### src/rtl/dcache_wt_pkg.sv
// common: shared dBUS request/response types, access sizes and data-cache definitions.
// Rev 1.0
`default_nettype none

package common;

  typedef enum logic [2:0] {
    MSIZE1 = 3'd0,
    MSIZE2 = 3'd1,
    MSIZE4 = 3'd2,
    MSIZE8 = 3'd3
  } msize_t;

  typedef struct packed {
    logic        valid;
    logic [63:0] addr;
    msize_t      size;
    logic [7:0]  strobe;
    logic [63:0] data;
  } dbus_req_t;

  typedef struct packed {
    logic        addr_ok;
    logic        data_ok;
    logic [63:0] data;
  } dbus_resp_t;

  typedef enum logic [1:0] {
    DC_IDLE   = 2'd0,
    DC_LOOKUP = 2'd1,
    DC_MEM    = 2'd2,
    DC_RESP   = 2'd3
  } dcache_state_t;

  localparam logic [63:0] DCACHE_UNCACHED_TOP = 64'h8000_0000;

  function automatic logic [63:0] byte_merge(input logic [63:0] old_d,
                                             input logic [63:0] new_d,
                                             input logic [7:0]  mask);
    logic [63:0] r;
    r = old_d;
    for (int b = 0; b < 8; b++) begin
      if (mask[b]) r[8*b +: 8] = new_d[8*b +: 8];
    end
    return r;
  endfunction

endpackage

`default_nettype wire

### src/rtl/dcache_array.sv
// dcache_array: direct-mapped valid/tag/data storage, one async read port, one byte-masked write port.
// Rev 1.0
`default_nettype none

module dcache_array
  import common::*;
#(
  parameter int NUM_LINES = 16,
  parameter int IDX_W     = $clog2(NUM_LINES),
  parameter int TAG_W     = 61 - IDX_W
) (
  input  logic             clk,
  input  logic             rst_n,
  input  logic             inv_all_i,
  input  logic [IDX_W-1:0] rd_idx_i,
  output logic             rd_valid_o,
  output logic [TAG_W-1:0] rd_tag_o,
  output logic [63:0]      rd_data_o,
  input  logic             we_i,
  input  logic [IDX_W-1:0] wr_idx_i,
  input  logic [TAG_W-1:0] wr_tag_i,
  input  logic [7:0]       wr_mask_i,
  input  logic [63:0]      wr_data_i
);

  logic [NUM_LINES-1:0] valid_q;
  logic [TAG_W-1:0]     tag_q  [NUM_LINES];
  logic [63:0]          data_q [NUM_LINES];

  // Only the valid bits need a reset; tag/data are qualified by them.
  always_ff @(posedge clk or negedge rst_n) begin
    if (!rst_n) begin
      valid_q <= '0;
    end else if (inv_all_i) begin
      valid_q <= '0;
    end else if (we_i) begin
      valid_q[wr_idx_i] <= 1'b1;
    end
  end

  always_ff @(posedge clk) begin
    if (we_i) begin
      tag_q[wr_idx_i]  <= wr_tag_i;
      data_q[wr_idx_i] <= byte_merge(data_q[wr_idx_i], wr_data_i, wr_mask_i);
    end
  end

  assign rd_valid_o = valid_q[rd_idx_i];
  assign rd_tag_o   = tag_q[rd_idx_i];
  assign rd_data_o  = data_q[rd_idx_i];

endmodule

`default_nettype wire

### src/rtl/dcache_wt.sv
// dcache_wt: direct-mapped, write-through, no-write-allocate data cache on the dBUS.
// Rev 1.0
`default_nettype none

module dcache_wt
  import common::*;
#(
  parameter int          NUM_LINES    = 16,
  parameter logic [63:0] UNCACHED_TOP = DCACHE_UNCACHED_TOP
) (
  input  logic       clk,
  input  logic       reset,
  input  dbus_req_t  dreq,
  output dbus_resp_t dresp,
  output dbus_req_t  mreq,
  input  dbus_resp_t mresp,
  input  logic       flush
);

  localparam int IDX_W = $clog2(NUM_LINES);
  localparam int TAG_W = 61 - IDX_W;

  dcache_state_t state_q, state_d;
  dbus_req_t     req_q, req_d;
  dbus_req_t     mreq_q, mreq_d;
  logic [63:0]   rdata_q, rdata_d;
  logic          hit_q, hit_d;
  logic          flush_pend_q, flush_pend_d;

  logic [IDX_W-1:0] w_idx;
  logic [TAG_W-1:0] w_tag;
  logic             w_cached;
  logic             w_is_write;
  logic             w_hit;
  logic             arr_valid;
  logic [TAG_W-1:0] arr_tag;
  logic [63:0]      arr_data;
  logic             arr_we;
  logic             arr_inv;
  logic [7:0]       arr_mask;
  logic [63:0]      arr_wdata;
  logic             w_resp;
  logic             unused_ok;

  assign w_idx      = req_q.addr[3 +: IDX_W];
  assign w_tag      = req_q.addr[63:3+IDX_W];
  assign w_cached   = (req_q.addr >= UNCACHED_TOP);
  assign w_is_write = (req_q.strobe != 8'h00);
  assign w_hit      = arr_valid && (arr_tag == w_tag) && w_cached;

  dcache_array #(
    .NUM_LINES(NUM_LINES),
    .IDX_W    (IDX_W),
    .TAG_W    (TAG_W)
  ) u_array (
    .clk       (clk),
    .rst_n     (reset),
    .inv_all_i (arr_inv),
    .rd_idx_i  (w_idx),
    .rd_valid_o(arr_valid),
    .rd_tag_o  (arr_tag),
    .rd_data_o (arr_data),
    .we_i      (arr_we),
    .wr_idx_i  (w_idx),
    .wr_tag_i  (w_tag),
    .wr_mask_i (arr_mask),
    .wr_data_i (arr_wdata)
  );

  always_ff @(posedge clk or negedge reset) begin
    if (!reset) begin
      state_q      <= DC_IDLE;
      req_q        <= '0;
      mreq_q       <= '0;
      rdata_q      <= '0;
      hit_q        <= 1'b0;
      flush_pend_q <= 1'b0;
    end else begin
      state_q      <= state_d;
      req_q        <= req_d;
      mreq_q       <= mreq_d;
      rdata_q      <= rdata_d;
      hit_q        <= hit_d;
      flush_pend_q <= flush_pend_d;
    end
  end

  always_comb begin
    state_d      = state_q;
    req_d        = req_q;
    mreq_d       = mreq_q;
    rdata_d      = rdata_q;
    hit_d        = hit_q;
    flush_pend_d = flush_pend_q;
    arr_inv      = 1'b0;
    arr_we       = 1'b0;
    arr_mask     = 8'h00;
    arr_wdata    = mresp.data;

    if (flush && (state_q != DC_IDLE)) flush_pend_d = 1'b1;

    unique case (state_q)
      DC_IDLE: begin
        // A flush wins over a new request; that request is taken next cycle.
        if (flush || flush_pend_q) begin
          arr_inv      = 1'b1;
          flush_pend_d = 1'b0;
        end else if (dreq.valid) begin
          req_d   = dreq;
          state_d = DC_LOOKUP;
        end
      end
      DC_LOOKUP: begin
        hit_d = w_hit;
        if (w_hit && !w_is_write) begin
          rdata_d = arr_data;
          state_d = DC_RESP;
        end else begin
          mreq_d.valid = 1'b1;
          if (!w_is_write && w_cached) begin
            mreq_d.addr   = {req_q.addr[63:3], 3'b000};
            mreq_d.size   = MSIZE8;
            mreq_d.strobe = 8'h00;
            mreq_d.data   = '0;
          end else begin
            mreq_d.addr   = req_q.addr;
            mreq_d.size   = req_q.size;
            mreq_d.strobe = req_q.strobe;
            mreq_d.data   = req_q.data;
          end
          state_d = DC_MEM;
        end
      end
      DC_MEM: begin
        if (mresp.data_ok) begin
          mreq_d  = '0;
          rdata_d = mresp.data;
          state_d = DC_RESP;
          if (!w_is_write && w_cached) begin
            arr_we    = 1'b1;
            arr_mask  = 8'hFF;
            arr_wdata = mresp.data;
          end else if (w_is_write && hit_q) begin
            arr_we    = 1'b1;
            arr_mask  = req_q.strobe;
            arr_wdata = req_q.data;
          end
        end
      end
      DC_RESP: begin
        state_d = DC_IDLE;
      end
      default: begin
        state_d = DC_IDLE;
      end
    endcase
  end

  assign w_resp = (state_q == DC_RESP);
  assign mreq   = mreq_q;
  assign dresp  = '{addr_ok: w_resp, data_ok: w_resp, data: rdata_q};

  assign unused_ok = ^{req_q.valid, mresp.addr_ok};

endmodule

`default_nettype wire

### config.mk
export PLATFORM = ihp-sg13g2
export DESIGN_NAME = dcache_wt
export DESIGN_NICKNAME = d
export VERILOG_FILES = /design/src/rtl/dcache_wt_pkg.sv /design/src/rtl/dcache_array.sv /design/src/rtl/dcache_wt.sv
export SDC_FILE = /design/constraint.sdc
export NUM_CORES = 2
export LEC_CHECK = 0
export BUFFER_PORTS_ARGS = -buffer_cell sg13g2_buf_4
export CAP_MARGIN = 10
export CORE_UTILIZATION = 45
export CTS_CLUSTER_DIAMETER = 150
export DETAILED_ROUTE_END_ITERATION = 8
export GPL_ROUTABILITY_DRIVEN = 1
export GPL_TIMING_DRIVEN = 0
export SYNTH_ARGS = -nofsm -noshare
export SYNTH_HDL_FRONTEND = slang
export SYNTH_SLANG_ARGS = --single-unit
### constraint.sdc
create_clock -name clk -period 3.9 [get_ports clk]
set_clock_uncertainty 0.1 [all_clocks]
set_input_delay 0.39 -clock clk [delete_from_list [all_inputs] [get_ports clk]]
set_output_delay 0.39 -clock clk [all_outputs]
set_load 0.02 [all_outputs]
==> flow_metrics.tcl <==
set metrics [dict create \
    status "finished, violations left" \
    violations "max-fanout violations" \
    worstMarginPinSlew_ns 0.8165 \
    routabilityCongestion 0.5911 \
    io_buffers 413 \
    crit_type "reg2reg" \
    grt_pass1_wl_um 740400 \
    period_share 0.9748 \
    drv_slew 0 \
    die_w_um 696.7 \
    switching_power_uw 19540 \
    core_mm2 0.4347 \
    antenna_found_initial 11 \
    drtIter0Drc 5130 \
    final_antenna_net_count 0 \
    synth_cells 7271 \
    nets 11120 \
    hold_end "rdata_q[62]" \
    pin_count 415 \
    yosysSeqAreaShare 0.5716 \
    drv_cap 0 \
    cts_tree "done" \
    yosys_warnings 1 \
    cp.required_ns 4.15 \
    hold_depth 3 \
    hp-class "in2reg" \
    cts_buffers 369 \
    power_density_mw_per_mm2 327.4 \
    dieArea_mm2 0.4854 \
    grt_overflow 0 \
    crit_path_start_kind "register" \
    row_count 174 \
    cts.path.max_buffers 4 \
    switching_share 0.2430 \
    period_minus_slack_ns 3.802 \
    synth.avg_cell_area_um2 27.10 \
    whs_ns 0.1732 \
    wl_per_cell_um 50.01 \
    pwr-share-comb 0.280 \
    detail_route.first_pass.iterations 6 \
    fill_cells 21010 \
    drcViolationCount 0 \
    synth_area_mm2 0.1970 \
    max_slew_margin 0.6744 \
    drv_fanout 3 \
    rsz0062_at_grt "true" \
    r2r_setup_slack_ns 0.1 \
    pwr-share-seq 0.438 \
    worstPathArrival_ns 4.05 \
    track_usage 0.1414 \
    well_tap_count 0 \
    vias 71390 \
    ys_seq_elements 2299 \
    dp_hpwl_um 430400 \
    setup_viol 0 \
    r2r-start "req_q[79]" \
    yosysUniqueCellTypes 36 \
    cts.sinks 2299 \
    clkTransAtPathRegs_ns 0.03 \
    syn2layout_area_growth_pct 24.67 \
    via_per_inst 6.515 \
    clkLatencyLatePin_ns 0.48 \
    hp-start "mresp[62]" \
    leakage_uw 13.79 \
    totalWireLength_um 548000 \
    reg2reg_depth 19 \
    first_global_vias 75380 \
    crit_fanout 8 \
    power.share.clock 0.281 \
    initial_utilization 0.4532 \
    htreeDepth 6 \
    die_y_um 696.7 \
    drive_above_1_share 0.1452 \
    p_int_uw 60870 \
    cts_root_buffer "buf_16" \
    clock.fmax_mhz 263.1 \
    hold_viol 0 \
    worst_setup_path_end_kind "register" \
    vdd_ir_drop_max_uv 7452 \
    grt_max_degree 17 \
    regToRegEndpoint "rdata_q[27]" \
    finalWorstSetupSlack_ns 0.09847 \
    pre_cts_ws_ns -2.991 \
]
cells by family after synthesis:
logic type,Yosys count,share of synthesized area
multiplexers,2934,0.3217
buffers and inverters,866,0.05058
XOR/XNOR,39,0.002873
flip-flops,2299,0.5716
AO/OA/AOI/OAI,439,0.02254
AND/OR/NAND/NOR,693,0.03060
other,1,0.00003684
metal layers:
metal | vias up | routed length (um) | track usage
Metal2 | 34610 | 255200 | 0.3046
Metal4 | 234 | 27350 | 0.01480
Metal5 | - | 3157 | 0.001870
Metal1 | 34230 | - | -
Metal3 | 2318 | 262300 | 0.2487
final cells by class:
| cell class | count | area [um2] | share of cell area |
|---|---|---|---|
| flip-flops and latches | 2299 | 112600 | 0.4585 |
| multi-input cells | 4105 | 74530 | 0.3034 |
| clock buffers | 401 | 18190 | 0.07405 |
| repair buffers | 1336 | 15960 | 0.06495 |
| tie cells | 1936 | 14050 | 0.05720 |
| plain buffers | 813 | 9919 | 0.04038 |
| inverters | 51 | 279.4 | 0.001137 |
| diodes | 14 | 76.20 | 0.0003102 |
| clock inverters | 2 | 16.33 | 0.00006648 |
power groups by stage:
stage | logic, uW | clock network (uW) | registers (uW)
floorplan | 12900 | 0 | 35600
global placement | 19800 | 0 | 35500
detailed placement | 21500 | 0 | 35500
CTS | 21900 | 22500 | 35300
global route | 23400 | 23400 | 35400
finish | 22600 | 22600 | 35300
how the worst max path moves through the flow:
stage                     startpoint  cells after the start                     to
after CTS                  req_q[81]                     17  u_array.data_q[3][11]
after detailed placement   req_q[79]                     21            rdata_q[41]
final                      req_q[79]                     19            rdata_q[27]
after global placement     req_q[79]                     16            rdata_q[61]
after global routing       req_q[79]                     19              mreq[134]
after floorplan            req_q[79]                     16              mreq[100]
layout by cell type (no fill, tap or decap), types with 6 or more instances in the layout:
master,synthesis,final
a221oi_1,20,20
and2_1,160,160
a21oi_2,0,16
dlygate4sd3_1,0,200
xnor2_1,33,33
a22oi_1,39,39
nor4_2,6,7
mux2_1,2425,2424
nor2_1,106,106
buf_4,213,661
antennanp,0,14
dfrbpq_1,2299,2298
buf_2,288,347
a21oi_1,172,156
o21ai_1,131,131
xor2_1,6,6
mux4_1,509,509
and3_1,8,8
a21o_1,77,77
buf_8,81,123
nor3_1,12,12
nand2b_1,63,63
nand2_1,193,193
inv_1,50,51
and4_1,7,7
nor4_1,15,14
nand3_1,46,46
nand4_1,29,29
or2_1,12,12
nor2b_1,21,21
buf_16,10,428
buf_1,223,791
tiehi,1,1936
through the flow:
step                      instances  power (uW)  area (um2)    util  setup TNS [ns]
final                         10960       80430      245600  0.5651               0
after global routing          10940       82190      245600  0.5649       -0.002198
after floorplan                9206       48480      211100       -               0
after detailed placement      10300       57040      222000  0.5107        -2721.32
after global placement         9619       55340      217100  0.4993          -25.40
after CTS                     10920       79710      244700  0.5630               0
synth_stat cells:
master,count,area (um2)
a22oi_1,39,423.1
buf_2,288,2613
nor2_1,106,769.3
nand2_1,193,1401
o21ai_1,131,1188
nor2b_1,21,190.5
nor2b_2,1,12.70
tiehi,1,7.258
nor2_2,1,10.89
mux4_1,509,19390
xor2_1,6,87.09
buf_4,213,3092
xnor2_1,33,479.0
buf_1,223,1618
and4_1,7,101.6
mux2_1,2425,44000
a21oi_1,172,1560
a21o_1,77,978.0
nand3_1,46,417.3
dfrbpq_1,2299,112600
nand4_1,29,315.7
and2_1,160,1452
nor3_1,12,108.9
nand3b_1,3,38.10
buf_16,10,453.6
nor4_2,6,130.6
inv_1,50,272.2
inv_2,1,7.258
and3_1,8,101.6
or4_1,5,72.58
nand2b_1,63,571.5
nor4_1,15,163.3
or2_1,12,108.9
buf_8,81,1911
or3_1,5,63.50
a221oi_1,20,290.3
timing repair:
| item | in CTS | in global routing |
|---|---|---|
| gates resized for setup | 257 | 65 |
| pin swaps | 13 | 18 |
| setup buffers | 18 | 26 |
| setup endpoints to repair | 1696 | 703 |
| hold buffers | 200 | 0 |
| hold endpoints to repair | 200 | 0 |
critical path: stages (launching register included):
cell and delay (ns):
dfrbpq_2 0.24, buf_16 0.11, buf_16 0.07, buf_2 0.25, buf_16 0.16, buf_4 0.20
mux4_1 0.35, a22oi_1 0.18, nand2_1 0.10, o21ai_1 0.20, and4_1 0.20, nand4_1 0.16
or4_2 0.35, o21ai_1 0.12, buf_2 0.11, buf_8 0.09, buf_8 0.12, buf_8 0.10
buf_1 0.21, mux2_1 0.22
sequential cells by signal (all words and copies together), names as in the netlist:
| register | count |
|---|---|
| req_q | 139 |
| flush_pend_q | 1 |
| u_array.tag_q | 912 |
| state_q | 2 |
| mreq | 140 |
| hit_q | 1 |
| rdata_q | 64 |
| u_array.valid_q | 16 |
| u_array.data_q | 1024 |
Power figures use the tool's default switching activity.
